--- config.mk ---
export PLATFORM = ihp-sg13g2
export DESIGN_NAME = hazard_ctrl
export DESIGN_NICKNAME = d
export VERILOG_FILES = /design/src/rtl/aww_types_pkg.sv /design/src/rtl/hazard_scoreboard.sv /design/src/rtl/hazard_ctrl.sv
export SDC_FILE = /design/constraint.sdc
export NUM_CORES = 1
export LEC_CHECK = 0
export ABC_AREA = 0
export ABC_CLOCK_PERIOD_IN_PS = 1700
export BUFFER_PORTS_ARGS = -buffer_cell sg13g2_buf_2
export CORE_UTILIZATION = 55
export DETAILED_ROUTE_END_ITERATION = 6
export GPL_TIMING_DRIVEN = 1
export PLACE_DENSITY = 0.73
export SLEW_MARGIN = 0
export SYNTH_ARGS = -nofsm -noshare
export SYNTH_HDL_FRONTEND = slang
export SYNTH_SLANG_ARGS = --single-unit
--- constraint.sdc ---
create_clock -name CLK -period 1.7 [get_ports CLK]
set_input_delay 0.17 -clock CLK [delete_from_list [all_inputs] [get_ports CLK]]
set_output_delay 0.17 -clock CLK [all_outputs]
set_load 0.02 [all_outputs]
--- src/rtl/aww_types_pkg.sv ---
// aww_types_pkg: shared types for the pipeline hazard controller.
//   stall_t    - pipeline stall code driven to the datapath
//   hz_state_t - controller sequencing state
//   max_int    - elaboration-time helper for sizing the scoreboard counters
package aww_types_pkg;

    typedef enum logic [1:0] {
        NO_STALL   = 2'd0,
        IFID_STALL = 2'd1,
        IDEX_STALL = 2'd2,
        FULL_STALL = 2'd3
    } stall_t;

    typedef enum logic [1:0] {
        RUN    = 2'd0,
        DWAIT  = 2'd1,
        DRAIN  = 2'd2,
        HALTED = 2'd3
    } hz_state_t;

    function automatic int max_int(input int a, input int b);
        return (a > b) ? a : b;
    endfunction

endpackage

--- src/rtl/hazard_scoreboard.sv ---
// hazard_scoreboard: one down-counter per architectural register holding the
// number of advancing cycles before that register's value is usable by the
// instruction in ID.
// Optional feature macro: HAZARD_FWD_EN (forwarding present, only loads hazard).
// Ports:
//   CLK, RST                 clock, synchronous active-high reset
//   issue                    instruction in ID issues this cycle
//   dec_en                   pipeline advances (counters decrement)
//   id_valid                 valid instruction in ID
//   id_rs/id_rt (+_used)     source registers and whether they are read
//   id_wsel, id_wen, id_load destination, write enable, load flag
//   hazard                   RAW hazard for the instruction in ID
//   all_zero                 no register has an outstanding write
module hazard_scoreboard
    import aww_types_pkg::*;
#(
    parameter int NREGS    = 32,
    parameter int LOAD_LAT = 1,
    parameter int WB_DIST  = 3,
    parameter int ZERO_REG = 1,
    localparam int RW      = $clog2(NREGS)
) (
    input  logic          CLK,
    input  logic          RST,
    input  logic          issue,
    input  logic          dec_en,
    input  logic          id_valid,
    input  logic [RW-1:0] id_rs,
    input  logic [RW-1:0] id_rt,
    input  logic          id_rs_used,
    input  logic          id_rt_used,
    input  logic [RW-1:0] id_wsel,
    input  logic          id_wen,
    input  logic          id_load,
    output logic          hazard,
    output logic          all_zero
);

`ifdef HAZARD_FWD_EN
    localparam int LOAD_VAL = LOAD_LAT;
    localparam int ALU_VAL  = 0;
`else
    localparam int LOAD_VAL = max_int(LOAD_LAT, WB_DIST);
    localparam int ALU_VAL  = WB_DIST;
`endif
    // At least one bit even when every latency is zero.
    localparam int CW = $clog2(max_int(max_int(LOAD_VAL, ALU_VAL), 1) + 1);

    logic [CW-1:0] cnt [NREGS];
    logic [CW-1:0] load_val;
    logic          track;
    logic          rs_busy;
    logic          rt_busy;

    assign load_val = id_load ? CW'(LOAD_VAL) : CW'(ALU_VAL);
    assign track    = issue && id_wen && !((ZERO_REG != 0) && (id_wsel == '0));

    // A new write to a register takes precedence over its decrement.
    always_ff @(posedge CLK) begin
        if (RST) begin
            for (int i = 0; i < NREGS; i++) cnt[i] <= '0;
        end else begin
            for (int i = 0; i < NREGS; i++) begin
                if (track && (id_wsel == RW'(i)))
                    cnt[i] <= load_val;
                else if (dec_en && (cnt[i] != '0))
                    cnt[i] <= cnt[i] - CW'(1);
            end
        end
    end

    assign rs_busy = id_rs_used && (cnt[id_rs] != '0) && !((ZERO_REG != 0) && (id_rs == '0));
    assign rt_busy = id_rt_used && (cnt[id_rt] != '0) && !((ZERO_REG != 0) && (id_rt == '0));
    assign hazard  = id_valid && (rs_busy || rt_busy);

    always_comb begin
        all_zero = 1'b1;
        for (int i = 0; i < NREGS; i++)
            if (cnt[i] != '0) all_zero = 1'b0;
    end

endmodule

--- src/rtl/hazard_ctrl.sv ---
// hazard_ctrl: pipeline hazard controller for the five-stage core. Drives
// pipeline-register stalls, flushes and the PC write enable from a registered
// register scoreboard, a data-memory wait FSM, a halt-drain sequence and a
// saturating stall counter.
// Optional feature macro: HAZARD_FWD_EN (see hazard_scoreboard).
// Ports:
//   CLK, RST        clock, synchronous active-high reset
//   id_*            instruction in ID (valid, sources, destination, load)
//   ihit            instruction fetch completed
//   dmem_req, dhit  data-memory request pending / completed
//   npc_change      taken branch/jump resolved in EX
//   halt            halt in ID/EX
//   stat_clr        clear stall counter
//   pipe_stall      stall code (stall_t), combinational
//   flush           [0] IF/ID, [1] ID/EX, [2] EX/MEM, [3] MEM/WB, combinational
//   pc_wen          PC write enable, combinational
//   halted          sticky halted flag, registered
//   stall_cnt       saturating count of stalled cycles, registered
//
// state  | meaning
// RUN    | normal operation
// DWAIT  | waiting on data memory, whole pipe frozen
// DRAIN  | halt seen, fetch squashed until scoreboard empties
// HALTED | stopped, only reset leaves
module hazard_ctrl
    import aww_types_pkg::*;
#(
    parameter int NREGS    = 32,
    parameter int LOAD_LAT = 1,
    parameter int WB_DIST  = 3,
    parameter int CNT_W    = 16,
    parameter int ZERO_REG = 1,
    localparam int RW      = $clog2(NREGS)
) (
    input  logic             CLK,
    input  logic             RST,
    input  logic             id_valid,
    input  logic [RW-1:0]    id_rs,
    input  logic [RW-1:0]    id_rt,
    input  logic             id_rs_used,
    input  logic             id_rt_used,
    input  logic [RW-1:0]    id_wsel,
    input  logic             id_wen,
    input  logic             id_load,
    input  logic             ihit,
    input  logic             dmem_req,
    input  logic             dhit,
    input  logic             npc_change,
    input  logic             halt,
    input  logic             stat_clr,
    output stall_t           pipe_stall,
    output logic [3:0]       flush,
    output logic             pc_wen,
    output logic             halted,
    output logic [CNT_W-1:0] stall_cnt
);

    hz_state_t state;
    logic      hazard;
    logic      all_zero;
    logic      issue;
    logic      dec_en;

    // A taken branch lets the instruction in ID go even while fetch is stalled.
    assign issue  = id_valid && ((pipe_stall == NO_STALL) ||
                                 ((pipe_stall == IFID_STALL) && npc_change));
    assign dec_en = (pipe_stall != FULL_STALL);

    hazard_scoreboard #(
        .NREGS    (NREGS),
        .LOAD_LAT (LOAD_LAT),
        .WB_DIST  (WB_DIST),
        .ZERO_REG (ZERO_REG)
    ) u_sb (
        .CLK        (CLK),
        .RST        (RST),
        .issue      (issue),
        .dec_en     (dec_en),
        .id_valid   (id_valid),
        .id_rs      (id_rs),
        .id_rt      (id_rt),
        .id_rs_used (id_rs_used),
        .id_rt_used (id_rt_used),
        .id_wsel    (id_wsel),
        .id_wen     (id_wen),
        .id_load    (id_load),
        .hazard     (hazard),
        .all_zero   (all_zero)
    );

    always_comb begin
        pipe_stall = NO_STALL;
        if (RST || (state == HALTED))
            pipe_stall = FULL_STALL;
        else if ((state == DWAIT) || ((state == RUN) && dmem_req && !dhit))
            pipe_stall = FULL_STALL;
        else if (hazard)
            pipe_stall = IDEX_STALL;
        else if (!ihit)
            pipe_stall = IFID_STALL;
    end

    always_comb begin
        flush  = 4'b0000;
        pc_wen = 1'b0;
        if (RST) begin
            flush = 4'b1111;
        end else begin
            if (pipe_stall == IDEX_STALL)
                flush[1] = 1'b1;
            if (npc_change && (pipe_stall != FULL_STALL))
                flush[1:0] = 2'b11;
            if (state == DRAIN)
                flush[0] = 1'b1;
            if ((state != DRAIN) && (state != HALTED))
                pc_wen = (npc_change && (pipe_stall != FULL_STALL)) ||
                         (pipe_stall == NO_STALL);
        end
    end

    always_ff @(posedge CLK) begin
        if (RST) begin
            state  <= RUN;
            halted <= 1'b0;
        end else begin
            case (state)
                RUN: begin
                    if (dmem_req && !dhit) state <= DWAIT;
                    else if (halt)         state <= DRAIN;
                end
                DWAIT:   if (dhit) state <= RUN;
                DRAIN:   if (all_zero && !dmem_req) state <= HALTED;
                HALTED:  state <= HALTED;
                default: state <= RUN;
            endcase
            halted <= halted || (state == HALTED);
        end
    end

    always_ff @(posedge CLK) begin
        if (RST || stat_clr)
            stall_cnt <= '0;
        else if ((pipe_stall != NO_STALL) && (stall_cnt != '1))
            stall_cnt <= stall_cnt + CNT_W'(1);
    end

endmodule

# Word level (Yosys, flattened, before mapping)
# Memories as Yosys holds them, arrays and structs flattened.
# Cells that the tools add are included.
# op_classes
n_addsub	33
n_eq_ne	43
mux	338
n_bitwise	64
n_reduce_logical	133
# ops
cell	n
2-to-1 mux 1 bit	263
2-to-1 mux 2 bit	74
== test 5 bit (second input constant)	16
logical AND 1 bit	80
nonzero test 2 bit	35
bitwise OR 1 bit	64
subtractor 2 x 1 -> 2 bit (second input constant)	32
== test 5 x 4 -> 1 bit (second input constant)	8
== test 5 x 3 -> 1 bit (second input constant)	4
adder 16 x 1 -> 16 bit (second input constant)	1
inequality test 16 bit (second input constant)	1
zero test 5 bit	3
== test 5 x 2 -> 1 bit (second input constant)	2
inequality test 2 bit (second input constant)	4
case mux 2 bit (4 select lines)	1
logical OR 1 bit	7
== test 2 bit (second input constant)	3
== test 5 x 1 -> 1 bit (second input constant)	1
zero test 1 bit	5
== test 2 x 1 -> 1 bit (second input constant)	2
zero test 2 bit	2
inequality test 3 x 2 -> 1 bit (second input constant)	1
AND reduction 3 bit	1
inequality test 2 x 1 -> 1 bit (second input constant)	1
# word_totals
regBits	19
ram_bits	64
input_bits	28
output_inout_bits	24
word_cells	615
mem_count	1
# mem_list
name	words	word_bits	rd	rd_ports_with_merged_regs	wr	line	source
u_sb.cnt	32	2	34	0	32	hazard_scoreboard.sv:49	logic [CW-1:0] cnt [NREGS];

# Logic depth before layout (Yosys ltp)
# Gate-level depths: netlist of the first run.
# An unclocked memory read counts as a cell.
# depth
depth_word	37
ltp_mapped	12
mapped_depth_nobuf	8

# Cells and area by module
# From an unflattened synthesis of the first run, not the netlist that was laid out.
# unflattened
cells_unflattened	579
area_unflattened_um2	8953.9
# by_module_without_submodules
module	n_inst	cells_per_inst	area_per_inst_um2	seq_area_each_um2
hazard_scoreboard	1	447	6958.1	3135.3
hazard_ctrl	1	132	1995.8	930.8

# Worst setup path after synthesis of the first run
# Ideal clock, no wire load.
# synth_path
path_kind	reg2reg
start	register stall_cnt[0]
end	register stall_cnt[2]
setup_ns	0.122
t_arrival_ns	1.420
required_ns	1.578
path_slack_ns	0.158
stages_incl_launch_ff	10
n_path_buf	2
period_less_slack_ns	1.542
cell_sequence	dfrbpq_1 -> and4_1 -> and4_1 -> and2_1 -> buf_2 -> and4_1 -> nand2_1 -> buf_4 -> nand4_1 -> mux2_1
# synth_via
elab_chain_len	2
word_cells_on_any_way	3
classes_between	add/sub (1); eq/ne (1); reduce/logical (1)
# synth_lines
element	line	source
start, declared	hazard_ctrl.sv:55	output logic [CNT_W-1:0] stall_cnt
start signal, assigned	hazard_ctrl.sv:144	stall_cnt <= stall_cnt + CNT_W'(1);
parallel branches: the longest is 2 deep, another holds adder 16 x 1 -> 16 bit	-	
# Parallel ways; which one is timed is not known.
# A chain may end at the register's enable or synchronous reset.

==> results of run 1 <==
## synthesized netlist by cell type, drive strengths merged
cell type	instances
a21o	4
a21oi	32
a221oi	8
a22oi	21
and2	28
and3	4
and4	8
buf	49
dfrbpq	83
inv	32
mux2	13
mux4	10
nand2	25
nand2b	23
nand3	14
nand3b	2
nand4	19
nor2	59
nor2b	25
nor3	22
nor4	13
o21ai	98
or2	21
or3	2
or4	1
tiehi	1
## sequential cells by signal (all words and copies together), names as in the netlist
name and cells:
state 2, stall_cnt 16, halted 1, u_sb.cnt 64
## where the power goes
part           switching, W  internal, W
clock network      0.000557     0.000734
logic              0.000227     0.000199
registers        0.00000617      0.00265
## per-stage QoR
stage / instance area, um2 / TNS, ns / hold WS (ns) / util / setup WS (ns)
finish: 11700 / -5.27 / 0.0218 / 0.702 / -0.223
global route: 11700 / -14.13 / 0.0118 / 0.702 / -0.358
CTS: 11300 / -1.25 / 0.0105 / 0.680 / -0.220
detailed placement: 10700 / -2.00 / 0.278 / 0.642 / -0.0869
global placement: 10700 / -1.16 / 0.278 / 0.642 / -0.0528
floorplan: 9890 / 0 / 0.261 / - / 0.158
## final timing paths
| kind | endpoint | slack [ns] | cells after the start |
|---|---|---|---|
| setup / recovery | pipe_stall[1] | -0.22 | 9 |
| setup reg to reg | u_sb.cnt[14][1] | -0.14 | 12 |
| hold reg to reg | halted | 0.29 | 2 |
| hold / removal | state[1] | 0.02 | 3 |
## repair_timing
| item | CTS | global route |
|---|---|---|
| setup buffers | 14 | 10 |
| endpoints found under the setup margin | 55 | 80 |
| resized for setup | 14 | 45 |
| cloned | 0 | 0 |
| pin swaps | 10 | 13 |
| hold buffers | 1 | 0 |
| endpoints found under the hold margin | 1 | 0 |
## layout make-up
class	count	share of cell area
flip-flops and latches	83	0.349
clock buffers	17	0.0335
inverters	32	0.0152
tie cells	83	0.0515
repair buffers	163	0.145
multi-input cells	452	0.400
clock inverters	13	0.00605
## per-layer routing
layer | share of wire | up-vias | track usage
Metal1 | - | 2613 | -
Metal2 | 0.53 | 2261 | 0.248
Metal3 | 0.42 | 151 | 0.148
Metal4 | 0.043 | 2 | 0.00389
Metal5 | 0.00067 | - | 0
## critical path, stage by stage, from the launching register on
cell and delay (ns):
dfrbpq_2 0.18, or2_1 0.13, mux4_1 0.21, mux2_1 0.13, a221oi_1 0.13, or3_2 0.14
nand3_1 0.17, buf_2 0.16, buf_8 0.09, buf_16 0.07
## kinds of logic after synthesis
logic type / after synthesis / synth area share
and+or+nand+nor: 266 / 0.258
buffers and inverters: 81 / 0.0681
DFF: 83 / 0.437
AOI/OAI and AO/OA: 163 / 0.169
muxes: 23 / 0.0664
other: 1 / 0.000781
==> results.yml, run 1 <==
global_route:
  grt_start_max_net_pins: 17
  antenna_found_initial: 0
  grt_pass1_wl_um: 30200
  grt_pass1_vias: 4842
  grt_usage: 0.0972
  grt_remaining_overflow: 0
route:
  wl_metal2_um: 10400
  postRouteAntennaNets: 0
  vias: 5027
  dr.pass1.iters: 4
  drt_wl_total_um: 19400
  wl_per_cell_um: 23.0
  wl_metal4_um: 837
  drc: 0
  drtIter0Drc: 394
  wl_metal3_um: 8190
  via_per_inst: 5.96
power_and_ir_drop:
  p_leak_nw: 376
  p_per_area_nw_per_um2: 374
  max-vdd-ir-drop_mv: 5.50
  finalPower_w: 0.00438
synth:
  ys_seq_area_frac: 0.437
  syn_avg_cell_area_um2: 15.1
  ys_types: 31
  synth_top_area_frac: 0.437
  yosys_warnings: 1
  syn_inst: 617
  synthTopCellsByArea: "dfrbpq_1 (44%), o21ai_1 (9.6%), nor2_1 (4.6%)"
  syn_area_um2: 9300
  ys_seq_elements: 83
  synth_top_area_cell: "dfrbpq_1"
clock_tree:
  clk_pin_slew_ns: 0.04
  h-tree-depth: 4
  clock_sinks: 83
  cts_max_path_buffers: 2
  cts_buffers: 17
  cts_tree: "built"
  cts-root-buf: "buf_4"
  insertion_delay_ns: 0.34
min_path:
  worstHoldStart: "halt"
  worst_hold_path_type: "input pin to flip-flop"
finish:
  final_cells: 843
  register_area_um2: 4080
  area_growth_pct: 25.8
  multiInputGateArea_um2: 4670
  finalNetCount: 860
  fillers: 831
  diodes: 0
  layout_commonest_cell: "o21ai_1"
  final_cell_mix: "o21ai_1 (98), tiehi (83), buf_1 (81)"
  drive_gt1_frac: 0.153
timing:
  maxSlewHeadroom: 0.875
  finalSetupViolCount: 59
  timing.final.ws_setup_ns: -0.223
  drv_slew: 0
  finalHoldViolCount: 0
  min_period_over_period: 1.13
  fin_crit_ns: 1.92
  max_freq_mhz: 520
  drv_fanout: 1
  rsz0062_at_grt: "yes"
  tightest_slew_ns: 0.315
  clock_skew_ns: 0.00661
outcome:
  violations: "fanout limit, setup timing"
  status: "complete, but fails checks"
floorplan:
  die_h_um: 165
  num_io_pins: 52
  core_um2: 16700
  num_rows: 34
  die_w_um: 165
  start_util: 0.558
  dieArea_um2: 27200
  nWellTaps: 0
setup_path:
  r2r-start: "u_sb.cnt[15][1]"
  startpoint: "u_sb.cnt[15][1]"
  endpoint_kind: "output port"
  critical_path_arrival_ns: 1.75
  crit_required_ns: 1.53
  critical_path_class: "flip-flop to output port"
  critPathLaunchType: "flip-flop"
  crit_path_max_fanout: 3
run:
  cap_violations: 0
place:
  io_buffers: 50
  gp_congestion: 0.463
  hpwlAfterDp_um: 14800
  dp_cells: 795
(Power assumes the default switching activity.)
==> run 2, diff against run 1 <==
- CORE_MARGIN: default -> 20
==> run 2 against run 1 <==
Against the previous run:
- count of clock-buffer cells in the layout did not move
- sequential share of layout area fell by 0.60 points
- largest cell class unchanged
- non-clock buffer count fell by 3
- maximum frequency fell by 0.52%
- core utilization rose by 3.4 points
- the flow still finishes with violations (fanout limit, setup timing)
- global-route usage fell by 0.37 points
- sequential power barely moved
==> results.yml, run 2 (synthesis results as in run 1) <==
route:
  drtIter0Drc: 345
  wl_metal4_um: 970
  dr.pass1.iters: 5
  vias: 5132
  drt_wl_total_um: 20600
  wl_per_cell_um: 24.5
  postRouteAntennaNets: 0
  via_per_inst: 6.11
  wl_metal2_um: 10800
  wl_metal3_um: 8800
  drc: 0
clock_tree:
  clk_pin_slew_ns: 0.04
  cts_tree: "built"
  insertion_delay_ns: 0.34
  clock_sinks: 83
  cts_max_path_buffers: 2
  cts-root-buf: "buf_4"
  cts_buffers: 17
  h-tree-depth: 4
setup_path:
  crit_path_max_fanout: 3
  endpoint_kind: "output port"
  crit_required_ns: 1.53
  critical_path_arrival_ns: 1.76
  critical_path_class: "flip-flop to output port"
  critPathLaunchType: "flip-flop"
place:
  io_buffers: 50
  gp_congestion: 0.493
  place_ws_ns: -0.0957
  hpwlAfterDp_um: 15600
floorplan:
  core_um2: 16200
  start_util: 0.575
  dieArea_um2: 28900
  die_h_um: 170
  num_io_pins: 52
  nWellTaps: 0
  die_w_um: 170
  num_rows: 33
global_route:
  grt_remaining_overflow: 0
  antenna_found_initial: 0
  grt_usage: 0.0934
  grt_start_max_net_pins: 17
  grt_pass1_vias: 4834
  grt_pass1_wl_um: 30900
timing:
  maxSlewHeadroom: 0.865
  clock_skew_ns: 0.0112
  drv_fanout: 1
  drv_slew: 0
  finalSetupViolCount: 62
  whs_ns: 0.0385
  timing.final.ws_setup_ns: -0.233
  finalHoldViolCount: 0
  fin_setup_tns_ns: -7.59
  max_freq_mhz: 517
  rsz0062_at_grt: "yes"
  min_period_over_period: 1.14
  tightest_slew_ns: 0.338
  fin_crit_ns: 1.93
outcome:
  status: "complete, but fails checks"
  violations: "fanout limit, setup timing"
power_and_ir_drop:
  p_sw_w: 0.000792
  clock_power_share: 0.288
  sw_frac_of_total: 0.178
  p_comb_frac: 0.112
  max-vdd-ir-drop_mv: 5.53
  p_leak_nw: 346
  p_int_w: 0.00364
  p_per_area_nw_per_um2: 373
  finalPower_w: 0.00443
  sequentialPowerShare: 0.600
run:
  cap_violations: 0
finish:
  drive_gt1_frac: 0.169
  register_area_um2: 4080
  top_regs: "u_sb.cnt x64, stall_cnt x16, state x2"
  final_cell_mix: "o21ai_1 (98), tiehi (83), dfrbpq_1 (75)"
  fillers: 744
  area_growth_pct: 28.0
  layout_commonest_cell: "o21ai_1"
  regMostFlops: "u_sb.cnt"
  diodes: 0
  largest_reg_flops: 64
  finalNetCount: 857
  multiInputGateArea_um2: 4700
min_path:
  worst_hold_path_type: "input pin to flip-flop"
-- run 2: cell types whose count changed in the layout (fill, tap and decap cells not counted), moves of 3 or more --
cell	change
buf_1	-9
buf_16	+6
buf_2	+3
nor2_1	-5
nor2_2	+5
-- run 2: cell type report --
type,count,area share
Inverter,32,0.0149
Clock inverter,13,0.00595
Multi-Input combinational cell,452,0.395
Sequential cell,83,0.343
Clock buffer,17,0.0329
Tie cell,83,0.0506
Timing Repair Buffer,160,0.158
-- run 2: worst max-delay path: stages, from the launching register on --
cell and delay [ns]:
dfrbpq_1 0.18, or2_1 0.14, mux4_1 0.21, mux2_1 0.12
a221oi_1 0.14, or3_2 0.14, buf_8 0.08, nand2_2 0.06
o21ai_1 0.11, and3_1 0.16, buf_8 0.09
-- run 2: timing repair --
item | in CTS | in global routing
setup endpoints to repair | 15 | 78
pin swaps | 22 | 13
resized for setup | 28 | 57
setup buffers | 9 | 12
endpoints found under the hold margin | 1 | 0
hold buffers | 1 | 0
-- run 2: per-layer routing --
metal | track usage | vias to the layer above | part of all wire
Metal5 | 0 | - | 0
Metal4 | 0.00144 | 0 | 0.047
Metal3 | 0.144 | 199 | 0.43
Metal2 | 0.240 | 2323 | 0.53
Metal1 | - | 2610 | -
-- run 2: path summary, 6_finish.rpt --
kind | from | to | slack, ns | cells past startpoint
worst min-delay path | halt | state[1] | 0.04 | 3
worst max-delay path | u_sb.cnt[14][0] | pc_wen | -0.23 | 10
worst max register to register | u_sb.cnt[14][0] | u_sb.cnt[30][0] | -0.21 | 15
worst min register to register | halted | halted | 0.29 | 2
-- run 2: per-stage QoR --
step,instances,area [um2],utilization
2_1_floorplan,699,9890,-
3_3_place_gp,791,10600,0.658
3_5_place_dp,791,10600,0.658
4_1_cts,831,11400,0.707
5_1_grt,840,11900,0.736
6_report,840,11900,0.736
-- run 2: power by group through the flow --
stage	sequential, W	combinational, W	clock (W)
2_1_floorplan	0.00269	0.000226	0
3_3_place_gp	0.00269	0.000331	0
3_5_place_dp	0.00269	0.000342	0
4_1_cts	0.00266	0.000402	0.00129
5_1_grt	0.00266	0.000527	0.00137
6_report	0.00266	0.000495	0.00128
==> run 3, diff against run 2 <==
- CELL_PAD_IN_SITES_DETAIL_PLACEMENT: default -> 1
- CELL_PAD_IN_SITES_GLOBAL_PLACEMENT: default -> 2
- CORE_UTILIZATION: 55 -> 39
- PLACE_DENSITY: 0.73 -> 0.78
==> run 3 against run 2 <==
Against the previous run:
- the run still ends with fanout limit, setup timing unresolved
- final cell count is 1.2% higher
- clock skew fell by 0.0015 ns
- non-clock buffer count grew 10
- count of clock-buffer cells in the layout unchanged
- hold slack better by 0.0099 ns
- total power up 17%
- maximum frequency rose by 2.4%
- sequential share of layout area down 0.20 points
- critical path depth grew 1
- wire length is 5.5% higher
- setup slack improved by 0.046 ns
- global-route usage down 1.5 points
==> results.yml, run 3 (synthesis results as in run 1) <==
timing:
  whs_ns: 0.0484
  min_period_over_period: 1.11
  maxSlewHeadroom: 0.878
  drv_fanout: 1
  timing.final.ws_setup_ns: -0.187
  finalSetupViolCount: 30
  rsz0062_at_grt: "yes"
  max_freq_mhz: 530
  tightest_slew_ns: 0.307
  clock_skew_ns: 0.00976
  fin_crit_ns: 1.89
  finalHoldViolCount: 0
  fin_setup_tns_ns: -1.68
  drv_slew: 0
finish:
  fin_util: 0.518
  final_cell_mix: "o21ai_1 (98), buf_1 (91), tiehi (83)"
  area_growth_pct: 29.7
  diodes: 0
  top_regs: "u_sb.cnt x64, stall_cnt x16, state x2"
  regMostFlops: "u_sb.cnt"
  finalNetCount: 867
  drive_gt1_frac: 0.173
  final_cells: 850
  layout_commonest_cell: "o21ai_1"
  largest_reg_flops: 64
power_and_ir_drop:
  finalPower_w: 0.00517
  max-vdd-ir-drop_mv: 11.5
  p_per_area_nw_per_um2: 429
  p_leak_nw: 685
setup_path:
  critical_path_arrival_ns: 1.72
  endpoint_kind: "output port"
  rr_worst_depth: 12
  critPathLaunchType: "flip-flop"
  r2r-start: "u_sb.cnt[14][0]"
  crit_required_ns: 1.53
  startpoint: "u_sb.cnt[14][0]"
  critical_path_class: "flip-flop to output port"
  crit_path_max_fanout: 3
clock_tree:
  cts_tree: "built"
  clk_pin_slew_ns: 0.03
  clock_sinks: 83
  insertion_delay_ns: 0.30
  cts_max_path_buffers: 2
  cts_buffers: 17
  hold_buffers: 0
  h-tree-depth: 4
  cts-root-buf: "buf_8"
route:
  drt_wl_total_um: 21700
  via_per_inst: 5.72
  dr.pass1.iters: 4
  wl_per_cell_um: 25.5
  vias: 4866
  drtIter0Drc: 216
  drc: 0
  postRouteAntennaNets: 0
global_route:
  grt_remaining_overflow: 0
  antenna_found_initial: 0
  grt_pass1_vias: 5030
  grt_pass1_wl_um: 33700
  grt_start_max_net_pins: 17
  grt_usage: 0.0782
place:
  dp_cells: 797
  io_buffers: 50
  hpwlAfterDp_um: 16800
  gp_congestion: 0.475
floorplan:
  num_rows: 40
  die_h_um: 194
  num_io_pins: 52
  core_um2: 23300
  nWellTaps: 0
  dieArea_um2: 37800
  start_util: 0.399
  die_w_um: 194
run:
  cap_violations: 0
min_path:
  worst_hold_path_type: "input pin to flip-flop"
  worstHoldStart: "dhit"
  hold_path_depth: 2
outcome:
  violations: "fanout limit, setup timing"
  status: "complete, but fails checks"
==> run 3: timing repair <==
item | in CTS | in global routing
pin swaps | 13 | 29
endpoints found under the setup margin | 14 | 70
setup buffers | 7 | 21
gates resized for setup | 16 | 58
==> run 3: per-stage QoR <==
stage                     area [um2]  setup slack (ns)
after CTS                      11700            -0.218
after detailed placement       10700           -0.0973
final                          12100            -0.187
after global routing           12100            -0.323
after global placement         10700           -0.0141
after floorplan                 9890             0.158
==> run 3: worst paths after layout <==
path / end / slack [ns]
hold / removal: state[0] / 0.05
setup / recovery: flush[1] / -0.19
setup reg to reg: u_sb.cnt[28][1] / -0.07
hold reg to reg: halted / 0.29
==> run 3: cell type report <==
type                       instances  area (um2)
multi-input combinational        452        4680
fill                            1659       11200
timing repair buffer             170        1670
inverter                          32         178
sequential                        83        4110
clock inverter                    13        70.8
clock buffer                      17         749
tie                               83         602
==> run 3: critical path, stage by stage (launching register included) <==
cell      delay, ns
dfrbpq_1       0.17
or2_1          0.14
mux4_1         0.21
mux2_1         0.12
a221oi_1       0.14
or3_2          0.15
buf_8          0.08
nand2_2        0.06
buf_2          0.09
o21ai_1        0.09
nand2b_1       0.07
buf_2          0.10
==> run 3: metal layers <==
metal	vias to the layer above	global-route usage	wire (um)
Metal5	-	0	0
Metal4	0	0	333
Metal3	56	0.124	9530
Metal2	2187	0.196	11800
Metal1	2623	-	-
==> run 3: report_power, final <==
part | switching (W) | total (W) | internal, W
Combinational | 0.000224 | 0.000408 | 0.000184
Clock | 0.000667 | 0.00210 | 0.00143
Sequential | 0.00000616 | 0.00267 | 0.00266
